==> src/rtl/lc3_regfile_wb.sv <==
// LC-3 architectural register file with writeback commit, write-first read bypass,
// N/Z/P condition codes and a per-register pending-write scoreboard for decode stalls.
module lc3_regfile_wb #(
    parameter int DW   = 16,
    parameter int CNTW = 2
) (
    input  logic          clk,
    input  logic          reset,
    input  logic [19:0]   I_WBctl,
    input  logic [2:0]    I_SR1,
    input  logic [2:0]    I_SR2,
    input  logic          I_SR1use,
    input  logic          I_SR2use,
    input  logic          I_issue,
    input  logic [2:0]    I_issueDR,
    output logic [DW-1:0] O_SR1data,
    output logic [DW-1:0] O_SR2data,
    output logic [2:0]    O_CC,
    output logic          O_hazard,
    output logic          O_err
);

    localparam logic [CNTW-1:0] CNT_MAX = '1;

    logic          wb_en;
    logic [2:0]    wb_reg;
    logic [DW-1:0] wb_data;

    assign wb_en   = I_WBctl[19];
    assign wb_reg  = I_WBctl[18:16];
    assign wb_data = I_WBctl[DW-1:0];

    logic [DW-1:0]   regs_q [8];
    logic [DW-1:0]   regs_d [8];
    logic [CNTW-1:0] cnt_q  [8];
    logic [CNTW-1:0] cnt_d  [8];
    logic [2:0]      cc_q, cc_d;
    logic            err_q, err_d;
    logic [7:0]      iss_vec, wb_vec;

    assign iss_vec = I_issue ? (8'b1 << I_issueDR) : 8'b0;
    assign wb_vec  = wb_en   ? (8'b1 << wb_reg)    : 8'b0;

    always_comb begin
        for (int i = 0; i < 8; i++) begin
            regs_d[i] = regs_q[i];
        end
        cc_d = cc_q;
        if (wb_en) begin
            regs_d[wb_reg] = wb_data;
            cc_d = {wb_data[DW-1], wb_data == '0, ~wb_data[DW-1] & (wb_data != '0)};
        end
    end

    // Issue and writeback to the same register cancel; protocol violations hold the count.
    always_comb begin
        err_d = err_q;
        for (int i = 0; i < 8; i++) begin
            cnt_d[i] = cnt_q[i];
            if (iss_vec[i] && !wb_vec[i]) begin
                if (cnt_q[i] == CNT_MAX) err_d = 1'b1;
                else                     cnt_d[i] = cnt_q[i] + 1'b1;
            end else if (wb_vec[i] && !iss_vec[i]) begin
                if (cnt_q[i] == '0) err_d = 1'b1;
                else                cnt_d[i] = cnt_q[i] - 1'b1;
            end
        end
    end

    always_ff @(posedge clk) begin
        if (reset) begin
            for (int i = 0; i < 8; i++) begin
                regs_q[i] <= '0;
                cnt_q[i]  <= '0;
            end
            cc_q  <= 3'b010;
            err_q <= 1'b0;
        end else begin
            for (int i = 0; i < 8; i++) begin
                regs_q[i] <= regs_d[i];
                cnt_q[i]  <= cnt_d[i];
            end
            cc_q  <= cc_d;
            err_q <= err_d;
        end
    end

    assign O_SR1data = wb_vec[I_SR1] ? wb_data : regs_q[I_SR1];
    assign O_SR2data = wb_vec[I_SR2] ? wb_data : regs_q[I_SR2];

    // A writeback landing this cycle retires one pending entry of its register.
    logic blk1, blk2;
    assign blk1 = I_SR1use && (cnt_q[I_SR1] > CNTW'(wb_vec[I_SR1]));
    assign blk2 = I_SR2use && (cnt_q[I_SR2] > CNTW'(wb_vec[I_SR2]));

    assign O_hazard = blk1 | blk2;
    assign O_CC     = cc_q;
    assign O_err    = err_q;

endmodule

==> config.mk <==
export PLATFORM = asap7
export DESIGN_NAME = lc3_regfile_wb
export DESIGN_NICKNAME = d
export VERILOG_FILES = /design/src/rtl/lc3_regfile_wb.sv
export SDC_FILE = /design/constraint.sdc
export NUM_CORES = 1
export LEC_CHECK = 0
export CORE_MARGIN = 2.5
export CORE_UTILIZATION = 55
export CORNER = TC
export CTS_CLUSTER_SIZE = 8
export DETAILED_ROUTE_END_ITERATION = 7
export DONT_BUFFER_PORTS = 1
export PLACE_DENSITY = 0.73
export SYNTH_ARGS = -nofsm -noshare
export SYNTH_HDL_FRONTEND = slang
export SYNTH_SLANG_ARGS = --single-unit
==> constraint.sdc <==
# times in ps, capacitances in fF
create_clock -name clk -period 610 [get_ports clk]
set_clock_uncertainty 20 [all_clocks]
set_input_delay 61 -clock clk [delete_from_list [all_inputs] [get_ports clk]]
set_output_delay 61 -clock clk [all_outputs]
set_load 2 [all_outputs]
==> out/qor.yml, run 1 <==
drt:
  dr.pass1.iters: 4
  num_vias: 11463
  dr.first_iter.drc_count: 402
  routed_wl_um: 3770
  drc: 0
  m3_length_um: 1940
  wire_per_inst_um: 2.89
  route.layer.m2.wl_um: 1230
  via_per_inst: 8.80
  antenna_left: 0
  wl_m4_um: 410
worst_setup_path:
  reg2reg_depth: 4
  timing.rr.end: "O_err"
  r2r_slack_ps: 365
  crit_path_end_kind: "output port"
  criticalPathCategory: "input pin to output port"
  worst_ep_required_time_ps: 529
  crit-reg2reg-launch: "cnt_q[3][0]"
  critPathArrivalTime_ps: 358
  cp-start-kind: "input pin"
  worstPathMaxFanout: 44
layout:
  drive_gt1_frac: 0.382
  fin_nets: 1207
  diodes: 0
  fin_util: 0.586
  syn_to_final_growth_pct: 3.22
timing:
  rsz0062_at_grt: "no"
  fin_tns_setup_ps: 0
  min_period_ps: 439
  worst_slew_pin_slew_ps: 274
  final_max_slew_viol_count: 0
  whs_ps: 5.84
  setup_violations: 0
  timing.slew.headroom: 0.144
  fin_crit_sh: 0.720
  max_freq_ghz: 2.28
  hold_viol: 0
job:
  max_cap_violations: 0
grt:
  grt_pass1_vias: 9667
  use_m3: 0.206
  grt-ovfl-total: 0
  m4_usage: 0.0276
  grt_use_total: 0.0958
  m2_usage: 0.199
  grt_max_degree: 141
  grt_first_pass_wirelength_um: 5480
  gr-max-usage-layer: "M3"
power_and_ir_drop:
  clock_power_share: 0.414
  p_per_area_nw_per_um2: 5020
  p_int_uw: 535
  switching_share: 0.276
  vdd_drop_max_v: 0.00267
  power_leakage_nw: 134
  comb_power_share: 0.165
  power_switching_uw: 204
  seqPwrFrac: 0.421
run_status:
  status: "finished clean"
die:
  dieArea_um2: 445
  fp.dieH_um: 21.1
  die_width_um: 21.1
  fp-row-count: 58
  ioPinCount: 71
  fp.coreArea_um2: 251
  initial_core_util: 0.568
synth:
  ys_async_sr_fraction: 0
  synth-seq-cells: 148
  yosys_warnings: 1
  synth_area_per_cell_um2: 0.117
  synth-main-ff-cell: "DFFHQNx1"
  synth.net_count: 1257
  syn_area_um2: 143
  syn-instance-count: 1223
  ys_seq_area_frac: 0.303
  ys_types: 38
clock_tree:
  clk_latency_ps: 87
  clk_path_buf_depth: 2
  cts-buffers-inserted: 17
  cts_tree: "done"
  clockRootBuffer: "BUFx4"
  path_clk_slew_ps: 19
  cts_sinks: 148
  htreeDepth: 4
  cts_setup_buffers: 0
min_path:
  hp-class: "input pin to flop"
  min_to: "cnt_q[2][1]"
  whs_path_depth: 4
  hp-start: "I_issueDR[0]"
place:
  gp_congestion: 0.573
  dp_hpwl_um: 2190
  io_buffers: 0
## power groups by stage
| stage | registers (mW) | logic (mW) | clock network, mW |
|---|---|---|---|
| floorplan | 0.320 | 0.125 | 0 |
| global placement | 0.322 | 0.109 | 0 |
| detailed placement | 0.321 | 0.110 | 0 |
| CTS | 0.312 | 0.120 | 0.306 |
| global route | 0.312 | 0.126 | 0.314 |
| finish | 0.311 | 0.122 | 0.306 |
## kinds of logic after synthesis
| logic type | after synthesis | synth area share |
|---|---|---|
| buffers and inverters | 227 | 0.102 |
| DFF | 148 | 0.303 |
| AOI/OAI and AO/OA | 425 | 0.326 |
| and+or+nand+nor | 414 | 0.259 |
| xor gates and xnor gates | 9 | 0.0101 |
## timing repair
item                       4_1_cts  5_1_grt
setup endpoints to repair        0        0
hold buffers                    45        6
hold endpoints to repair       143       29
gates resized for setup          0        0
## area by class of cell
| class | instances | area, um2 |
|---|---|---|
| fillers | 1323 | 104 |
| multi-input cells | 848 | 85.0 |
| flip-flops and latches | 148 | 43.2 |
| clock buffers | 21 | 4.56 |
| repair buffers | 59 | 4.48 |
| inverters | 99 | 4.39 |
| well taps | 116 | 3.38 |
| clock inverters | 11 | 2.26 |
## Yosys cell counts, drive strengths merged, types with 6 or more instances
| cell type | instances | area [um2] |
|---|---|---|
| AND2 | 11 | 1.02 |
| OR3 | 57 | 5.00 |
| INV | 99 | 4.37 |
| AO21 | 110 | 9.72 |
| DFFHQN | 148 | 43.2 |
| OR4 | 17 | 1.78 |
| NOR2 | 49 | 4.29 |
| NAND2 | 240 | 21.1 |
| OR2 | 24 | 2.10 |
| XNOR2 | 7 | 1.12 |
| AOI21 | 6 | 0.700 |
| BUF | 128 | 10.1 |
| OA211 | 274 | 32.0 |
| OA21 | 21 | 2.14 |
| AND4 | 6 | 0.627 |
## how the worst max path moves through the flow
stage                  start       endpoint  slack, ps  cells after the start
finish              I_SR1[0]   O_SR1data[7]        171                      5
global route        I_SR2[0]       O_hazard        173                      5
CTS                 I_SR2[0]       O_hazard        185                      5
detailed placement  I_SR2[0]       O_hazard        184                      5
global placement    I_SR2[0]       O_hazard        185                      5
floorplan           I_SR1[1]  O_SR1data[10]        270                      7
## worst max-delay path: stages
cell	delay, ps
INVx1	94
OA211x2	88
OR3x1	29
OA211x2	35
AO21x1	34
## sequential cells by signal (all words and copies together), names as in the netlist
register / cells
regs_q: 128
O_err: 1
O_CC: 3
cnt_q: 16
## metal layers
layer  vias to the layer above  part of all wire
M1                        4196                 -
M2                        6271              0.33
M3                         872              0.52
M4                         122              0.11
M5                           2             0.046
M6                           0           0.00080
M7                           -                 0
## per-stage QoR
step	setup slack, ps	cells	total power, mW	cell area [um2]
2_1_floorplan	270	1223	0.444	143
3_3_place_gp	185	1219	0.431	137
3_5_place_dp	184	1219	0.432	137
4_1_cts	185	1296	0.737	147
5_1_grt	173	1302	0.752	147
6_report	171	1302	0.739	147
## placed cells by master, fill, tap and decap left out, types with 2 or more instances in the layout
| cell | Yosys | routed |
|---|---|---|
| BUFx24 | 0 | 2 |
| NOR2x1 | 49 | 49 |
| OA211x2 | 274 | 274 |
| AO33x2 | 4 | 4 |
| INVx2 | 1 | 2 |
| XOR2x2 | 2 | 2 |
| AND4x1 | 5 | 5 |
| NOR3x1 | 2 | 2 |
| AO21x1 | 103 | 103 |
| INVx1 | 97 | 96 |
| DFFHQNx1 | 148 | 148 |
| OR5x1 | 2 | 2 |
| AO32x1 | 2 | 2 |
| OA22x2 | 2 | 2 |
| BUFx10 | 0 | 17 |
| CKINVDCx6p67 | 0 | 2 |
| AND5x1 | 2 | 2 |
| OAI22x1 | 3 | 3 |
| AO21x2 | 7 | 7 |
| OA21x2 | 21 | 21 |
| BUFx3 | 11 | 7 |
| OR2x2 | 24 | 24 |
| INVx6 | 0 | 3 |
| OR4x2 | 3 | 3 |
| OR3x1 | 56 | 56 |
| XNOR2x2 | 7 | 7 |
| NAND2x1 | 239 | 239 |
| AND2x2 | 10 | 10 |
| INVx3 | 1 | 3 |
| AND3x1 | 4 | 4 |
| AOI21x1 | 6 | 6 |
| OR4x1 | 14 | 14 |
| BUFx2 | 107 | 51 |
| CKINVDCx5p33 | 0 | 3 |
(Power assumes the default switching activity.)
==> inputs of run 2 (changes only) <==
- clock period: 610 -> 430 ps (I/O delays scaled with it)
==> run 2 against run 1 <==
Compared with the run above:
- sequential power increased by 42%
- first-iteration DRC count decreased by 6.5%
- cell area increased by 2.5%
- core utilization increased by 1.5 points
==> out/qor.yml, run 2 (synthesized netlist as in run 1, its figures left out) <==
run_status:
  status: "finished clean"
timing:
  fin_crit_sh: 0.920
  fin_tns_setup_ps: 0  # unchanged
  min_period_ps: 396
  setup_violations: 0  # unchanged
  worst_slew_pin_slew_ps: 276  # +1.48 ps
  max_freq_ghz: 2.53
  hold_viol: 0  # unchanged
  final_max_slew_viol_count: 0  # unchanged
  rsz0062_at_grt: "no"
  timing.slew.headroom: 0.139  # -0.00462
layout:
  fin_util: 0.601  # +0.0149
  drive_gt1_frac: 0.405  # +0.0226
  final_common_cell: "OA211x2"
  syn_to_final_growth_pct: 5.85
  fin_nets: 1252  # +3.7%
  layout_common_cells: "OA211x2, NAND2x1, DFFHQNx1, AO21x1, INVx1"
  largest_register: "regs_q"
  diodes: 0  # unchanged
  largest_reg_flops: 128  # unchanged
grt:
  grt_first_pass_wirelength_um: 5690  # +3.8%
  grt_max_degree: 141  # unchanged
  grt_pass1_vias: 9892  # +2.3%
  grt_use_total: 0.0997  # +0.00387
  grt-ovfl-total: 0  # unchanged
drt:
  dr.first_iter.drc_count: 376  # -6.5%
  drc: 0  # unchanged
  wire_per_inst_um: 2.89  # about the same
  via_per_inst: 8.76  # -0.53%
  dr.pass1.iters: 4  # unchanged
  routed_wl_um: 3900  # +3.6%
  num_vias: 11796  # +2.9%
  antenna_left: 0  # unchanged
worst_setup_path:
  critPathArrivalTime_ps: 333  # -26 ps
  reg2reg_depth: 4  # unchanged
  worst_ep_required_time_ps: 367  # -162 ps
  criticalPathCategory: "input pin to output port"
  cp-start-kind: "input pin"
  crit_path_end_kind: "output port"
  r2r_slack_ps: 185  # -179 ps
  timing.rr.end: "O_err"
  crit-reg2reg-launch: "cnt_q[3][0]"
  worstPathMaxFanout: 16  # -64%
die:
  fp-row-count: 58  # unchanged
  dieArea_um2: 445  # unchanged
  ioPinCount: 71  # unchanged
  initial_core_util: 0.568  # unchanged
  fp.coreArea_um2: 251  # unchanged
  fp.dieH_um: 21.1  # unchanged
  die_width_um: 21.1  # unchanged
clock_tree:
  cts_sinks: 148  # unchanged
  clk_latency_ps: 86  # about the same
  cts-buffers-inserted: 17  # unchanged
  htreeDepth: 4  # unchanged
  clockRootBuffer: "BUFx4"
  path_clk_slew_ps: 17  # -2 ps
  clk_path_buf_depth: 2  # unchanged
  cts_tree: "done"
  cts_setup_buffers: 0  # unchanged
power_and_ir_drop:
  power_leakage_nw: 139  # +3.6%
  vdd_drop_max_v: 0.00395  # +48%
  p_per_area_nw_per_um2: 7070  # +41%
job:
  max_cap_violations: 0  # unchanged
min_path:
  min_to: "cnt_q[5][0]"
  hp-start: "I_WBctl[16]"
  hp-class: "input pin to flop"
  whs_path_depth: 5  # +1
place:
  io_buffers: 0  # unchanged
  gp_congestion: 0.596  # +4.0%
  dp_hpwl_um: 2280  # +4.3%
[run 2: cell types whose count changed in the layout (fill, tap and decap cells not counted), sizes merged]
| cell | before | now |
|---|---|---|
| BUF | 80 | 124 |
| INV | 105 | 106 |
[run 2: how the worst max path moves through the flow]
stage / start / to / slack [ps] / cells after the start
5_1_grt: cnt_q[7][0] / O_hazard / 29 / 5
4_1_cts: cnt_q[6][0] / O_hazard / 39 / 5
3_3_place_gp: I_SR1[1] / O_SR1data[7] / 77 / 5
3_5_place_dp: I_SR1[1] / O_SR1data[7] / 78 / 5
2_1_floorplan: I_SR1[1] / O_SR1data[10] / 126 / 7
6_report: I_WBctl[19] / O_SR1data[7] / 34 / 6
[run 2: layout make-up]
| cell class | count | area, um2 |
|---|---|---|
| Fill cell | 1373 | 100 |
| Multi-Input combinational cell | 848 | 85.0 |
| Sequential cell | 148 | 43.2 |
| Timing Repair Buffer | 104 | 8.11 |
| Clock buffer | 20 | 4.45 |
| Inverter | 99 | 4.39 |
| Tap cell | 116 | 3.38 |
| Clock inverter | 12 | 2.49 |
[run 2: stage by stage]
stage	instances	power (mW)	hold slack, ps	instance area, um2	worst slack, ps
after floorplan	1223	0.630	42.4	143	126
after global placement	1223	0.613	22.0	137	77.3
after detailed placement	1223	0.613	21.7	137	77.8
after CTS	1342	1.06	0.435	151	39.1
after global routing	1347	1.08	0.216	151	29.3
final	1347	1.07	2.47	151	34.3
[run 2: power by group]
part           switching (mW)  leakage, nW  internal, mW
Sequential             0.0147         32.7         0.427
Clock                   0.204         8.68         0.240
Combinational          0.0842         97.3        0.0967
[run 2: routing by layer]
layer  GRT usage  vias to the layer above  routed length, um
M1             -                     4286                  -
M5        0.0310                        0                189
M6             0                        0                  0
M7             0                        -                  0
M2         0.207                     6374               1250
M4        0.0240                      121                435
M3         0.218                     1015               2020
[run 2: repair_timing]
item / in CTS / in global routing
resized for setup: 0 / 0
endpoints found under the setup margin: 0 / 0
endpoints found under the hold margin: 146 / 17
hold buffers: 87 / 5
[run 2: critical path, cell delays in order]
cell	delay (ps)
BUFx2	14
BUFx2	26
INVx1	48
OR3x1	89
OA211x2	70
AO21x1	34
==> inputs of run 3 (changes only) <==
- PLACE_DENSITY: 0.73 -> 0.76
- REMOVE_ABC_BUFFERS: not set -> 1
- clock period: 430 -> 370 ps (I/O delays scaled with it)
==> run 3 against run 2 <==
Compared with the run above:
- the flow now finishes with violations (setup timing)
- sequential power is 16% higher
- via count is 0.75% lower
- critical path depth is 1 lower
- count of clock-buffer cells in the layout is 1 lower
- cell count is 2.6% higher
- sequential cell count stayed put
- non-clock buffer count is 34 higher
- setup slack worse by 71 ps
- power is 13% higher
- global-route usage is 0.59 points lower
==> out/qor.yml, run 3 (synthesized netlist as in run 1, its figures left out) <==
run_status:
  status: "finished with violations"
  violations: "setup timing"
clock_tree:
  clk_path_buf_depth: 2  # unchanged
  cts_tree: "done"
  cts_sinks: 148  # unchanged
  htreeDepth: 4  # unchanged
  path_clk_slew_ps: 18  # about the same
  clockRootBuffer: "BUFx4"
  cts-buffers-inserted: 17  # unchanged
  clk_latency_ps: 85  # about the same
drt:
  via_per_inst: 8.47  # -3.3%
  num_vias: 11707  # -0.75%
  dr.pass1.iters: 4  # unchanged
  routed_wl_um: 3700  # -5.1%
  dr.first_iter.drc_count: 392  # +4.3%
  antenna_left: 0  # unchanged
  drc: 0  # unchanged
  wire_per_inst_um: 2.68  # -7.5%
worst_setup_path:
  crit_family: "compound AO/OA/AOI/OAI gates"
  crit_chain: "XNOR2x2 -> NAND2x2 -> OR3x1 -> OA211x2 -> AO21x1"
  worstPathMaxFanout: 140  # +124
  cp-start-kind: "input pin"
  critPathArrivalTime_ps: 349  # +17 ps
  critical-path-slowest-cell: "XNOR2x2"
  worst_ep_required_time_ps: 313  # -54 ps
  criticalPathCategory: "input pin to output port"
  path_buf_inv: 0  # -3
  crit_path_end_kind: "output port"
  critPathMaxStageDelay_ps: 62  # -27 ps
timing:
  min_period_ps: 406
  fin_crit_sh: 1.10
  rsz0062_at_grt: "yes"
  setup_violations: 33  # +33
  hold_viol: 0  # unchanged
  timing.slew.headroom: 0.151  # +0.0120
  max_freq_ghz: 2.46
  setup_slack_ps: -36.3  # -70.6 ps
  worst_slew_pin_slew_ps: 272  # -3.83 ps
  final_max_slew_viol_count: 0  # unchanged
  fin_tns_setup_ps: -846  # -846 ps
job:
  max_cap_violations: 0  # unchanged
die:
  fp-row-count: 58  # unchanged
  dieArea_um2: 445  # unchanged
  initial_core_util: 0.568  # unchanged
  fp.dieH_um: 21.1  # unchanged
  die_width_um: 21.1  # unchanged
  fp.coreArea_um2: 251  # unchanged
  ioPinCount: 71  # unchanged
place:
  gp_congestion: 0.551  # -7.6%
  numPlacedInstances: 1232  # +0.74%
  io_buffers: 0  # unchanged
  dp_hpwl_um: 2070  # -9.1%
layout:
  largest_register: "regs_q"
  drive_gt1_frac: 0.434  # +0.0291
  final_common_cell: "OA211x2"
  stdcell_count: 1382  # +2.6%
  diodes: 0  # unchanged
  regArea_um2: 43.3  # +0.24%
  syn_to_final_growth_pct: 7.99
  multi_input_area_um2: 85.3  # +0.33%
  fin_nets: 1287  # +2.8%
  fillers: 1286  # -6.3%
  largest_reg_flops: 128  # unchanged
  layout_common_cells: "OA211x2, NAND2x1, DFFHQNx1, BUFx2, INVx1"
power_and_ir_drop:
  p_per_area_nw_per_um2: 7830  # +11%
  vdd_drop_max_v: 0.00384  # -2.8%
  power_leakage_nw: 143  # +2.8%
  p_total_mw: 1.21  # +13%
min_path:
  hp-class: "input pin to flop"
grt:
  grt_first_pass_wirelength_um: 5450  # -4.2%
  grt_use_total: 0.0938  # -0.00591
  grt_pass1_vias: 9788  # -1.1%
  grt_max_degree: 141  # unchanged
  grt-ovfl-total: 0  # unchanged
run 3: cell types whose count changed in the layout (fill, tap and decap cells not counted), sizes merged:
cell,delta
BUF,+33
CKINVDC,+3
INV,-2
OR3,+1
run 3: path summary, 6_finish.rpt:
| check | startpoint | end | slack [ps] | cells after the start |
|---|---|---|---|---|
| max | I_SR2[1] | O_SR2data[12] | -36 | 5 |
| min reg2reg | cnt_q[6][1] | cnt_q[6][1] | 59 | 2 |
| min | I_WBctl[19] | cnt_q[4][0] | 3 | 5 |
| max reg2reg | cnt_q[3][0] | cnt_q[3][0] | 119 | 7 |
run 3: power by group:
part / switching [mW] / total (mW) / internal (mW)
clock network: 0.230 / 0.477 / 0.247
logic: 0.0985 / 0.217 / 0.118
registers: 0.0155 / 0.512 / 0.497
total: 0.344 / 1.21 / 0.861
run 3: through the flow:
stage	instance area (um2)	hold WS (ps)	setup slack, ps	utilization
after detailed placement	138	14.8	31.7	0.549
after global routing	154	0.335	-9.86	0.613
after floorplan	133	11.7	-4.02	-
after CTS	153	0.314	1.23	0.610
after global placement	138	14.5	42.4	0.549
final	154	3.16	-36.3	0.613
run 3: layout make-up:
cell class / count / area share
multi-input cells: 849 / 0.554
flip-flops and latches: 148 / 0.281
repair buffers: 138 / 0.0688
inverters: 99 / 0.0285
clock buffers: 19 / 0.0255
well taps: 116 / 0.0220
clock inverters: 13 / 0.0208
run 3: tightest hold or removal path: cells and delay by family:
family | cells | cell delay (ps)
compound gates | 2 | 28
simple gates | 3 | 56
run 3: routing by layer:
metal / routed length, um / up-vias / track usage
M7: 0 / - / 0
M6: 0 / 0 / 0
M5: 81 / 2 / 0.0188
M4: 519 / 75 / 0.0272
M3: 1760 / 971 / 0.183
M2: 1340 / 6301 / 0.225
M1: - / 4358 / -
run 3: repair_timing:
| action | 4_1_cts | 5_1_grt |
|---|---|---|
| cloned | 0 | 2 |
| endpoints found under the setup margin | 1 | 33 |
| resized for setup | 6 | 12 |
| pin swaps | 0 | 20 |
| hold endpoints to repair | 147 | 2 |
| setup buffers | 8 | 3 |
| hold buffers | 103 | 2 |
